File: config.mk
export PLATFORM = ihp-sg13g2
export DESIGN_NAME = vector_check_engine
export DESIGN_NICKNAME = d
export VERILOG_FILES = /design/src/rtl/vector_check_engine.sv
export SDC_FILE = /design/constraint.sdc
export NUM_CORES = 1
export LEC_CHECK = 0
export BUFFER_PORTS_ARGS = -buffer_cell sg13g2_buf_2
export CAP_MARGIN = 10
export CORE_UTILIZATION = 60
export CTS_CLUSTER_DIAMETER = 30
export DETAILED_ROUTE_END_ITERATION = 10
export PLACE_DENSITY = 0.92
export SLEW_MARGIN = 20
export SYNTH_ARGS = -nofsm -noshare
export SYNTH_HDL_FRONTEND = slang
export SYNTH_SLANG_ARGS = --single-unit
File: constraint.sdc
create_clock -name clk -period 3.7 [get_ports clk]
set_clock_uncertainty 0.1 [all_clocks]
set_input_delay 0.74 -clock clk [delete_from_list [all_inputs] [get_ports clk]]
set_output_delay 0.74 -clock clk [all_outputs]
set_load 0.05 [all_outputs]
File: src/rtl/vector_check_engine.sv
// Vector replay and compare engine: streams stored stimulus into a DUT,
// checks masked responses and reports error count, first failure and pass.
module vector_check_engine #(
    parameter int IN_W       = 2,
    parameter int OUT_W      = 1,
    parameter int DEPTH      = 32,
    parameter int AW         = 5,
    parameter int CNT_W      = 11,
    parameter int SETTLE_CYC = 1
) (
    input  logic                    clk,
    input  logic                    reset,
    input  logic                    load_en,
    input  logic [AW-1:0]           load_addr,
    input  logic [IN_W+2*OUT_W-1:0] load_data,
    input  logic [AW:0]             num_vec,
    input  logic                    stop_on_err,
    input  logic                    start,
    output logic [IN_W-1:0]         dut_in,
    input  logic [OUT_W-1:0]        dut_out,
    output logic                    busy,
    output logic                    done,
    output logic                    pass,
    output logic                    err_pulse,
    output logic [CNT_W-1:0]        err_cnt,
    output logic                    first_err_valid,
    output logic [AW-1:0]           first_err_idx
);

    localparam int VW = IN_W + 2 * OUT_W;
    localparam int SW = $clog2(SETTLE_CYC + 1);

    localparam logic [2:0] S_IDLE  = 3'd0;
    localparam logic [2:0] S_APPLY = 3'd1;
    localparam logic [2:0] S_WAIT  = 3'd2;
    localparam logic [2:0] S_CHECK = 3'd3;
    localparam logic [2:0] S_DONE  = 3'd4;

    localparam logic [AW:0] ONE_N = {{AW{1'b0}}, 1'b1};

    logic [VW-1:0]    mem_q [DEPTH];
    logic [VW-1:0]    rd_q;

    logic [2:0]       state_q, state_d;
    logic [AW-1:0]    idx_q, idx_d;
    logic [AW:0]      nvec_q, nvec_d;
    logic             stop_q, stop_d;
    logic [SW-1:0]    cnt_q, cnt_d;
    logic [OUT_W-1:0] exp_q, exp_d;
    logic [OUT_W-1:0] mask_q, mask_d;
    logic [IN_W-1:0]  din_q, din_d;
    logic             busy_q, busy_d;
    logic             done_q, done_d;
    logic             pass_q, pass_d;
    logic             errp_q, errp_d;
    logic [CNT_W-1:0] errc_q, errc_d;
    logic             fev_q, fev_d;
    logic [AW-1:0]    fei_q, fei_d;
    logic             mism;
    logic             last;

    assign mism = |((dut_out ^ exp_q) & mask_q);
    assign last = ({1'b0, idx_q} == (nvec_q - ONE_N));

    always_comb begin
        state_d = state_q;
        idx_d   = idx_q;
        nvec_d  = nvec_q;
        stop_d  = stop_q;
        cnt_d   = cnt_q;
        exp_d   = exp_q;
        mask_d  = mask_q;
        din_d   = din_q;
        busy_d  = busy_q;
        done_d  = done_q;
        pass_d  = pass_q;
        errp_d  = 1'b0;
        errc_d  = errc_q;
        fev_d   = fev_q;
        fei_d   = fei_q;
        unique case (state_q)
            S_IDLE, S_DONE: begin
                if (start) begin
                    nvec_d = num_vec;
                    stop_d = stop_on_err;
                    idx_d  = '0;
                    errc_d = '0;
                    fev_d  = 1'b0;
                    fei_d  = '0;
                    done_d = 1'b0;
                    pass_d = 1'b0;
                    if (num_vec == '0) begin
                        state_d = S_DONE;
                        done_d  = 1'b1;
                        pass_d  = 1'b1;
                    end else begin
                        state_d = S_APPLY;
                        busy_d  = 1'b1;
                    end
                end
            end
            S_APPLY: begin
                din_d   = rd_q[VW-1 -: IN_W];
                exp_d   = rd_q[2*OUT_W-1 -: OUT_W];
                mask_d  = rd_q[OUT_W-1:0];
                cnt_d   = SW'(SETTLE_CYC);
                state_d = S_WAIT;
            end
            S_WAIT: begin
                cnt_d = cnt_q - SW'(1);
                if (cnt_q == SW'(1)) state_d = S_CHECK;
            end
            S_CHECK: begin
                if (mism) begin
                    errc_d = (&errc_q) ? errc_q : errc_q + CNT_W'(1);
                    errp_d = 1'b1;
                    if (!fev_q) begin
                        fev_d = 1'b1;
                        fei_d = idx_q;
                    end
                end
                if ((mism && stop_q) || last) begin
                    state_d = S_DONE;
                    busy_d  = 1'b0;
                    done_d  = 1'b1;
                    pass_d  = (errc_d == '0);
                end else begin
                    idx_d   = idx_q + AW'(1);
                    state_d = S_APPLY;
                end
            end
            default: state_d = S_IDLE;
        endcase
    end

    always_ff @(posedge clk) begin
        if (reset) begin
            state_q <= S_IDLE;
            idx_q   <= '0;
            nvec_q  <= '0;
            stop_q  <= 1'b0;
            cnt_q   <= '0;
            exp_q   <= '0;
            mask_q  <= '0;
            din_q   <= '0;
            busy_q  <= 1'b0;
            done_q  <= 1'b0;
            pass_q  <= 1'b0;
            errp_q  <= 1'b0;
            errc_q  <= '0;
            fev_q   <= 1'b0;
            fei_q   <= '0;
        end else begin
            state_q <= state_d;
            idx_q   <= idx_d;
            nvec_q  <= nvec_d;
            stop_q  <= stop_d;
            cnt_q   <= cnt_d;
            exp_q   <= exp_d;
            mask_q  <= mask_d;
            din_q   <= din_d;
            busy_q  <= busy_d;
            done_q  <= done_d;
            pass_q  <= pass_d;
            errp_q  <= errp_d;
            errc_q  <= errc_d;
            fev_q   <= fev_d;
            fei_q   <= fei_d;
        end
    end

    // Read follows the next index so APPLY always sees the word for idx_q
    always_ff @(posedge clk) begin
        if (load_en && !busy_q) mem_q[load_addr] <= load_data;
        rd_q <= mem_q[idx_d];
    end

    assign dut_in          = din_q;
    assign busy            = busy_q;
    assign done            = done_q;
    assign pass            = pass_q;
    assign err_pulse       = errp_q;
    assign err_cnt         = errc_q;
    assign first_err_valid = fev_q;
    assign first_err_idx   = fei_q;

endmodule

* Word level (Yosys, flattened, before mapping)
Memories as Yosys holds them, arrays and structs flattened. A register that Yosys moved wholly into a read port is not among the register bits.
Cells that the tools add are included.
** Operators by class
- Add/subtract/negate cells :: 4
- Equality and inequality tests :: 11
- Bitwise gates (word level) :: 3
- Reduce and logical (&&, ||, !) cells :: 19
- Muxes and demuxes :: 34
** Operator list (number)
- $mux 11 :: 4
- $mux 5 :: 5
- $pmux 11 s2 :: 1
- $pmux 5 s2 :: 2
- $mux 1 :: 12
- $mux 3 :: 4
- $ne 2x2->1 const B :: 6
- $pmux 3 s4 :: 1
- $add 11x1->11 const B :: 1
- $logic_not 11->1 :: 1
- $reduce_and 11->1 :: 1
- $pmux 1 s2 :: 5
- $reduce_and 4->1 :: 2
- $eq 3x2->1 const B :: 2
- $eq 5x6->1 :: 1
- $logic_not 6->1 :: 1
- $reduce_and 2->1 :: 3
- $reduce_and 3->1 :: 2
- $sub 6x1->6 const B :: 1
- $add 5x1->5 const B :: 1
- $reduce_bool 2->1 :: 2
- $reduce_or 2->1 :: 2
- $eq 3x1->1 const B :: 1
- $eq 3x3->1 const B :: 1
- other kinds (8) :: 9
** Storage, ports and cells
- Output and inout bits :: 23
- RAM bits :: 128
- Logic and storage cells :: 87
- Memories :: 1
- Bits of input ports :: 21
- Register bits :: 41
** Memory list
- mem_q :: depth 32, width 4, read ports 1, clocked after Yosys merged registers in 1, write ports 1, line 41 : logic [VW-1:0] mem_q [DEPTH];

* Logic depth before layout (Yosys ltp)
Gate-level depths: netlist (run 1).
- Depth after elaboration :: 7
- Mapped depth :: 17
- Gate-level depth less buffers :: 11

* Worst setup path before layout (run 1)
No wires, ideal clock.
- Path type :: input to register
- Start point :: in dut_out
- End point :: reg rd_q[3], read port of mem_q
- Path buffers :: 5
- Arrival time :: 2.312 ns
- Stages :: 14
- Setup time :: 0.123 ns
- Slack :: 1.165 ns
- Required time :: 3.477 ns
- Cell sequence :: xor2_1 > and2_1 > buf_2 > nand2_1 > nand4_1 > a21o_1 > buf_4 > mux2_1 > buf_8 > buf_16 > buf_16 > mux4_1 > mux2_1 > mux4_1
** On the way
- Cells in the longest elaborated chain, start to end :: 6
** Ends and longest elaborated chain
- start: declaration :: line 20 : input logic [OUT_W-1:0] dut_out,
- $xor 1x1->1 :: line 62 : assign mism = |((dut_out ^ exp_q) & mask_q);
- $and 1x1->1 :: line 62
- $logic_and 1x1->1 :: line 122 : if ((mism && stop_q) || last) begin
- $logic_or 1x1->1 :: line 122
- $mux 5 :: line 122
- $pmux 5 s2 :: line 81 : unique case (state_q)
- end: declaration :: line 42 : logic [VW-1:0] rd_q;
Every way passes these cells.
A chain may end at the register's enable or synchronous reset.

* Worst setup path in the final report (run 1)
- Start point :: reg idx_q[2]
- End point :: reg rd_q[0], read port of mem_q
** On the way
- Cells in the longest elaborated chain, start to end :: 4
- Elaborated cells between the ends (all ways) :: 6
- Classes of those cells :: 1 x add/sub; 1 x eq/ne; 3 x mux; 1 x reduce/logical
** Ends and longest elaborated chain
- start: declaration :: line 45 : logic [AW-1:0] idx_q, idx_d;
- start signal: assignment :: line 155 : idx_q <= idx_d;
- branches (longest 3 deep; another with $add 5x1->5)
- $pmux 5 s2 * :: line 81
Mark *: on every way between the ends.

==> results.json, run 1 <==
{
  "setup_tns_ns": 0,
  "syn-cell-area_um2": 16290,
  "leakagePower_uw": 0.6147,
  "holdPathStages": 2,
  "seq_area_frac_synth": 0.5203,
  "period_share": 0.7268,
  "yosysTopAreaCell": "dfrbpq_1",
  "cts_setup_buffers": 0,
  "synth_seq_cells": 173,
  "drive_gt1_frac": 0.09065,
  "timing.slew.headroom": 0.7058,
  "drt_wl_total_um": 30640,
  "drv_slew": 0,
  "chipWidth_um": 199.8,
  "cts-root-buf": "buf_8",
  "peakVddDrop_mv": 2.031,
  "fin_total_pwr_uw": 5873,
  "synth.most_common_cell": "dfrbpq_1",
  "place_inst": 997,
  "antenna_found_initial": 0,
  "syn_to_final_growth_pct": 17.68,
  "crit_path_start_kind": "flop",
  "cts_tree": "done",
  "htree_levels": 5,
  "hold_viol_final": 0,
  "placement_rows": 43,
  "wl_metal3_um": 12870,
  "drc": 0,
  "grt_max_degree": 17,
  "finalSetupViolations": 0,
  "path_buf_inv": 2,
  "die_y_um": 199.8,
  "fmax_mhz": 371.9,
  "status": "finished with violations",
  "drv_fanout": 1,
  "viasPerCell": 6.334,
  "ys_top_cells_by_area": "dfrbpq_1, mux2_1, mux4_1",
  "critPathCaptureType": "flop",
  "cp_max_fo": 8,
  "clkTransAtPathRegs_ns": 0.03,
  "cp.required_ns": 3.85,
  "ant_nets": 0,
  "first_iter_violations": 551,
  "cp_slowest_cell": "buf_1",
  "insertion_delay_ns": 0.38,
  "synth.avg_cell_area_um2": 20.26,
  "crit_chain": "buf_1 -> nor3_1 -> o21ai_1 -> nand4_1 -> a21o_1 -> mux2_1 -> buf_1 -> mux2_1 -> a22oi_1 -> a221oi_1 -> or3_1 -> nand3_1",
  "dieArea_um2": 39910,
  "period_minus_slack_ns": 2.689,
  "io_buffers": 43,
  "slowest_delay_ns": 0.35,
  "netlist_instances": 804,
  "wl_per_cell_um": 28.94,
  "grt_pass1_wl_um": 47840,
  "worst_pin_slew_ns": 0.7378,
  "drv_cap": 0,
  "vias": 6708,
  "yosysUniqueCellTypes": 33,
  "violations": "fanout limit",
  "dr_wl_metal4_um": 1472,
  "p_per_area_nw_per_um2": 306.4,
  "synth-main-ff-cell": "dfrbpq_1",
  "grt_usage": 0.1047,
  "hp-class": "flop to flop",
  "reg2regPathDepth": 12,
  "synth_common_cells": "dfrbpq_1, mux2_1, nor2_1, nand2_1, buf_1",
  "cts_made_buffers": 49,
  "clock_sinks": 173,
  "taps": 0,
  "first_pass_iters": 5,
  "globalplace.congestion": 0.5066,
  "hold_buffers": 0,
  "critical_path_class": "flop to flop",
  "initial_core_util": 0.6105,
  "globalRoute.totalOverflow": 0,
  "ys_warn_count": 1,
  "cts-resized-gates": 0,
  "dpl.hpwl_um": 22700,
  "antenna_cells": 0,
  "final_net_count": 1069,
  "rsz0062_at_grt": "false",
  "fin_cells": 1059,
  "clk_path_buf_depth": 3,
  "io_pins": 44,
  "critical_path_arrival_ns": 2.84,
  "metal2_length_um": 16300,
  "grt_pass1_vias": 6760,
  "core_um2": 26680,
  "synth_top_cell_area_share": 0.5203,
  "path_depth": 12,
  "cpLargestDelayFamily": "simple AND/OR/NAND/NOR gates"
}
metal layers:
layer	global-route usage	part of all wire	up-vias
Metal3	0.1539	0.42	231
Metal4	0.003896	0.048	0
Metal5	0	0	-
Metal2	0.2743	0.53	3143
Metal1	-	-	3334
logic make-up after synthesis:
logic type / count (synthesis) / share of synthesized area
AO/OA/AOI/OAI: 99 / 0.05978
AND/OR/NAND/NOR: 259 / 0.1375
multiplexers: 176 / 0.2279
other: 1 / 0.0004455
buffers and inverters: 91 / 0.04968
flip-flops: 173 / 0.5203
XOR/XNOR: 5 / 0.004455
final timing paths:
path              startpoint  endpoint  slack, ns
setup / recovery    idx_q[2]   rd_q[0]       1.01
hold / removal          done      done       0.19
hold reg to reg         done      done       0.19
setup reg to reg    idx_q[2]   rd_q[0]       1.01
per-stage QoR:
| step | hold WS [ns] | util | setup WS (ns) | cell area (um^2) |
|---|---|---|---|---|
| final | 0.1852 | 0.7184 | 1.011 | 19170 |
| after global routing | 0.2154 | 0.7184 | 0.8053 | 19170 |
| after CTS | 0.1880 | 0.7184 | 0.9919 | 19170 |
| after detailed placement | 0.1793 | 0.6594 | 0.7218 | 17590 |
| after global placement | 0.1780 | 0.6594 | 0.7626 | 17590 |
| after floorplan | 0.1632 | - | 1.165 | 17540 |
report_power, final:
group	switching [uW]	total [uW]	internal, uW
combinational	360	738	378
clock	622	1920	1290
sequential	180	3220	3040
total	1160	5870	4710
cell usage in the layout (no fill, tap or decap), drive strengths merged, types with 26 or more instances in the layout:
cell / count
dfrbpq: 173
tiehi: 173
mux2: 150
buf: 146
nor2: 64
nand2: 60
o21ai: 40
a21oi: 37
inv: 28
mux4: 26
flip-flops by register name, summed over array words and instances (netlist names), 2 cells and up:
name,count
dut_in,2
err_cnt,11
first_err_idx,5
idx_q,5
mem_q,128
nvec_q,6
rd_q,4
state_q,3
cell type report:
cell class,count,area (um^2)
Inverter,15,81.65
Clock buffer,49,1504
Fill cell,1059,7513
Sequential cell,173,8475
Clock inverter,13,70.76
Timing Repair Buffer,97,783.8
Tie cell,173,1256
Multi-Input combinational cell,539,6998
worst register-to-register path, delay by kind of cell, from the launching register on:
kind / cells / stage delay (ns)
AND/OR/NAND/NOR: 4 / 0.66
multiplexers: 2 / 0.53
buffers and inverters: 2 / 0.53
AO/OA/AOI/OAI: 4 / 0.59
flip-flops: 1 / 0.19
Note: power is estimated with default switching activity, not from simulation.
==> run 2, diff against run 1 <==
CORE_UTILIZATION = 55   (was 60)
PLACE_DENSITY = 0.89   (was 0.92)
clock period = 2.3 ns   (was 3.7 ns; I/O delays follow)
==> results.json, run 2 (synthesis gave the netlist of run 1 again) <==
{
  "fin_total_pwr_uw": 9484,
  "critical_path_arrival_ns": 2.35,
  "worst_pin_slew_ns": 0.4438,
  "grt_max_degree": 17,
  "cp.required_ns": 2.45,
  "place_inst": 1032,
  "drc": 0,
  "die_y_um": 207.1,
  "status": "finished with violations",
  "period_minus_slack_ns": 2.195,
  "clk_path_buf_depth": 3,
  "io_buffers": 43,
  "timing.rr.end": "rd_q[0]",
  "htree_levels": 5,
  "drv_cap": 0,
  "slowest_delay_ns": 0.21,
  "fin_cells": 1095,
  "r2r-start": "nvec_q[0]",
  "antenna_cells": 0,
  "cts_tree": "done",
  "peakVddDrop_mv": 6.982,
  "layout_common_cells": "tiehi, dfrbpq_1, mux2_1",
  "cpLargestDelayFamily": "compound AO/OA/AOI/OAI gates",
  "drv_slew": 0,
  "rrSetupSlack_ns": 0.11,
  "insertion_delay_ns": 0.37,
  "ant_nets": 0,
  "setup_tns_ns": 0,
  "final_net_count": 1105,
  "drive_gt1_frac": 0.1078,
  "top_register": "mem_q",
  "antenna_found_initial": 0,
  "dieArea_um2": 42890,
  "final_common_cell": "tiehi",
  "clock_sinks": 173,
  "violations": "fanout limit",
  "hp-class": "primary input to flop",
  "min_to": "err_cnt[4]",
  "dpl.hpwl_um": 23080,
  "hold_buffers": 0,
  "cts-root-buf": "buf_8",
  "syn_to_final_growth_pct": 20.08,
  "timing.hold.ws_ns": 0.1640,
  "wl_per_cell_um": 28.50,
  "cts_made_buffers": 49,
  "period_share": 0.9542,
  "grt_usage": 0.09868,
  "globalRoute.totalOverflow": 0,
  "worstHoldStart": "reset",
  "leakagePower_uw": 0.7440,
  "reg2regPathDepth": 14,
  "fmax_mhz": 455.6,
  "viasPerCell": 6.213,
  "holdPathStages": 2,
  "io_pins": 44,
  "grt_pass1_vias": 6918,
  "crit_chain": "o21ai_1 -> a21oi_2 -> o21ai_1 -> nand4_1 -> buf_2 -> a21o_1 -> buf_1 -> nor3_1 -> a21o_2 -> buf_2 -> a22oi_1 -> a221oi_1 -> or3_1 -> nand3_1",
  "taps": 0,
  "chipWidth_um": 207.1,
  "vias": 6803,
  "critical_path_class": "flop to flop",
  "finalSetupViolations": 0,
  "drt_wl_total_um": 31210,
  "globalplace.congestion": 0.4861,
  "first_pass_iters": 5,
  "critPathCaptureType": "flop",
  "hold_viol_final": 0,
  "post-route-util": 0.6711,
  "placement_rows": 45,
  "path_buf_inv": 3,
  "cp_slowest_cell": "dfrbpq_2",
  "core_um2": 29150,
  "timing.slew.headroom": 0.8230,
  "cp_max_fo": 7,
  "initial_core_util": 0.5589,
  "clkTransAtPathRegs_ns": 0.03,
  "first_iter_violations": 431,
  "p_per_area_nw_per_um2": 484.9,
  "crit_path_start_kind": "flop",
  "largest_reg_flops": 128,
  "drv_fanout": 1,
  "grt_pass1_wl_um": 48480
}
run 2: changes by cell type in the layout (fill, tap and decap cells not counted):
cell      change
mux2_1        -2
buf_1        +22
dfrbpq_2      +3
buf_8         +6
mux2_2        +2
and3_2        +1
nor3_1        -1
a21o_2        +1
nor3_2        +1
a21o_1        -1
and3_1        -1
dfrbpq_1      -3
buf_2         +8
run 2: per-layer routing:
layer / track usage / share of wire / wire, um / up-vias
Metal5: 0.00008277 / 0.0011 / 33 / -
Metal4: 0.002802 / 0.043 / 1346 / 6
Metal3: 0.1510 / 0.43 / 13370 / 246
Metal2: 0.2514 / 0.53 / 16460 / 3133
Metal1: - / - / - / 3418
run 2: area by class of cell:
cell class	instances	area [um^2]
inverters	15	81.65
fillers	1259	9587
repair buffers	133	1158
tie cells	173	1256
clock buffers	49	1504
flip-flops and latches	173	8481
multi-input cells	539	7011
clock inverters	13	70.76
run 2: worst max path at each step:
stage,from,end,slack [ns],depth (start not counted)
2_1_floorplan,dut_out,rd_q[3],0.05,14
3_3_place_gp,dut_out,rd_q[2],0.01,13
3_5_place_dp,dut_out,rd_q[2],-0.02,13
4_1_cts,nvec_q[0],rd_q[2],0.04,12
5_1_grt,idx_q[2],rd_q[0],-0.001,14
6_report,nvec_q[0],rd_q[0],0.11,14
run 2: timing repair:
| action | in CTS | in global routing |
|---|---|---|
| setup endpoints to repair | 0 | 4 |
| resized for setup | 0 | 9 |
| setup buffers | 0 | 1 |
run 2: power by group:
part | internal, uW | switching (uW)
Clock | 2080 | 992
Sequential | 4890 | 284
Combinational | 643 | 596
run 2: per-stage QoR:
stage	cell area, um^2	worst slack [ns]
2_1_floorplan	17540	0.04530
3_3_place_gp	17960	0.01081
3_5_place_dp	17960	-0.01572
4_1_cts	19530	0.04243
5_1_grt	19560	-0.001193
6_report	19560	0.1052
==> run 3, diff against run 2 <==
RECOVER_POWER = 25   (was unset)
==> results.json, run 3 (synthesis gave the netlist of run 1 again) <==
{
  "critical_path_arrival_ns": 2.35,
  "worst_pin_slew_ns": 0.4358,
  "antenna_found_initial": 0,
  "ant_nets": 0,
  "finalSetupViolations": 0,
  "chipWidth_um": 207.1,
  "htree_levels": 5,
  "timing.slew.headroom": 0.8262,
  "hp-class": "primary input to flop",
  "grt_max_degree": 17,
  "hold_buffers": 0,
  "drv_fanout": 1,
  "fmax_mhz": 454.1,
  "taps": 0,
  "crit_path_start_kind": "flop",
  "cts_tree": "done",
  "place_area_um2": 17960,
  "vias": 6750,
  "cp.required_ns": 2.45,
  "drive_gt1_frac": 0.08584,
  "grt_pass1_wl_um": 48480,
  "globalRoute.totalOverflow": 0,
  "metal2_length_um": 16670,
  "period_minus_slack_ns": 2.202,
  "grt_usage": 0.09868,
  "post-place-ws_ns": -0.01572,
  "drt_wl_total_um": 31200,
  "hold_viol_final": 0,
  "dr_wl_metal4_um": 1164,
  "core_um2": 29150,
  "wl_per_cell_um": 28.49,
  "drv_cap": 0,
  "drc": 0,
  "largest_reg_flops": 128,
  "cp_max_fo": 7,
  "cts_made_buffers": 49,
  "fin_total_pwr_uw": 9475,
  "globalplace.congestion": 0.4861,
  "syn_to_final_growth_pct": 19.80,
  "die_y_um": 207.1,
  "final_common_cell": "tiehi",
  "fin_ws_ns": 0.09767,
  "viasPerCell": 6.164,
  "critical_path_class": "flop to flop",
  "antenna_cells": 0,
  "dieArea_um2": 42890,
  "clk_path_buf_depth": 3,
  "setup_tns_ns": 0,
  "dpl.hpwl_um": 23080,
  "leakagePower_uw": 0.7426,
  "p_per_area_nw_per_um2": 485.5,
  "io_buffers": 43,
  "first_pass_iters": 5,
  "clock_sinks": 173,
  "top_register": "mem_q",
  "first_iter_violations": 419,
  "insertion_delay_ns": 0.37,
  "cts-root-buf": "buf_8",
  "io_pins": 44,
  "initial_core_util": 0.5589,
  "grt_pass1_vias": 6918,
  "fin_area_um2": 19520,
  "drv_slew": 0,
  "clkTransAtPathRegs_ns": 0.03,
  "violations": "fanout limit",
  "layout_common_cells": "tiehi, dfrbpq_1, mux2_1",
  "critPathCaptureType": "flop",
  "place_inst": 1032,
  "peakVddDrop_mv": 6.984,
  "fin_cells": 1095,
  "placement_rows": 45,
  "wl_metal3_um": 13340,
  "final_net_count": 1105,
  "period_share": 0.9575,
  "status": "finished with violations"
}
## run 3: path summary, 6_finish.rpt
path / end / slack (ns) / from / cells after the start
setup / recovery: rd_q[0] / 0.1 / idx_q[2] / 14
hold / removal: err_cnt[4] / 0.17 / reset / 2
setup reg to reg: rd_q[0] / 0.1 / idx_q[2] / 14
hold reg to reg: dut_in[1] / 0.19 / rd_q[3] / 2
## run 3: routing by layer
metal | GRT usage | share of wire | vias up
Metal1 | - | - | 3413
Metal2 | 0.2514 | 0.53 | 3118
Metal3 | 0.1510 | 0.43 | 211
Metal4 | 0.002802 | 0.037 | 8
Metal5 | 0.00008277 | 0.0012 | -
## run 3: critical path, cell delays in order, from the launching register on
cell	delay, ns
dfrbpq_1	0.24
or3_1	0.12
a21oi_2	0.07
o21ai_1	0.12
nand4_1	0.13
buf_2	0.11
a21o_1	0.16
buf_1	0.12
nor3_1	0.17
a21o_2	0.20
buf_2	0.12
a22oi_1	0.07
a221oi_1	0.16
or3_1	0.12
nand3_1	0.06
## run 3: cell type report
class | instances | area [um^2]
timing repair buffer | 133 | 1116
clock buffer | 49 | 1504
inverter | 15 | 81.65
sequential | 173 | 8481
multi-input combinational | 539 | 7007
fill | 1273 | 9633
clock inverter | 13 | 70.76
tie | 173 | 1256
## run 3: metrics by stage
step	hold WS [ns]	utilization
5_1_grt	0.1345	0.6695
6_report	0.1652	0.6695
3_5_place_dp	0.1860	0.6161
4_1_cts	0.1393	0.6701
2_1_floorplan	0.1632	-
3_3_place_gp	0.1767	0.6161
## run 3: timing repair
item,4_1_cts,5_1_grt
setup endpoints to repair,0,4
setup buffers,0,1
gates resized for setup,0,9
## run 3: power by group
group / total, uW / switching [uW] / internal (uW)
combinational: 1230 / 598 / 636
sequential: 5170 / 283 / 4890
clock: 3070 / 988 / 2080
total: 9480 / 1870 / 7600
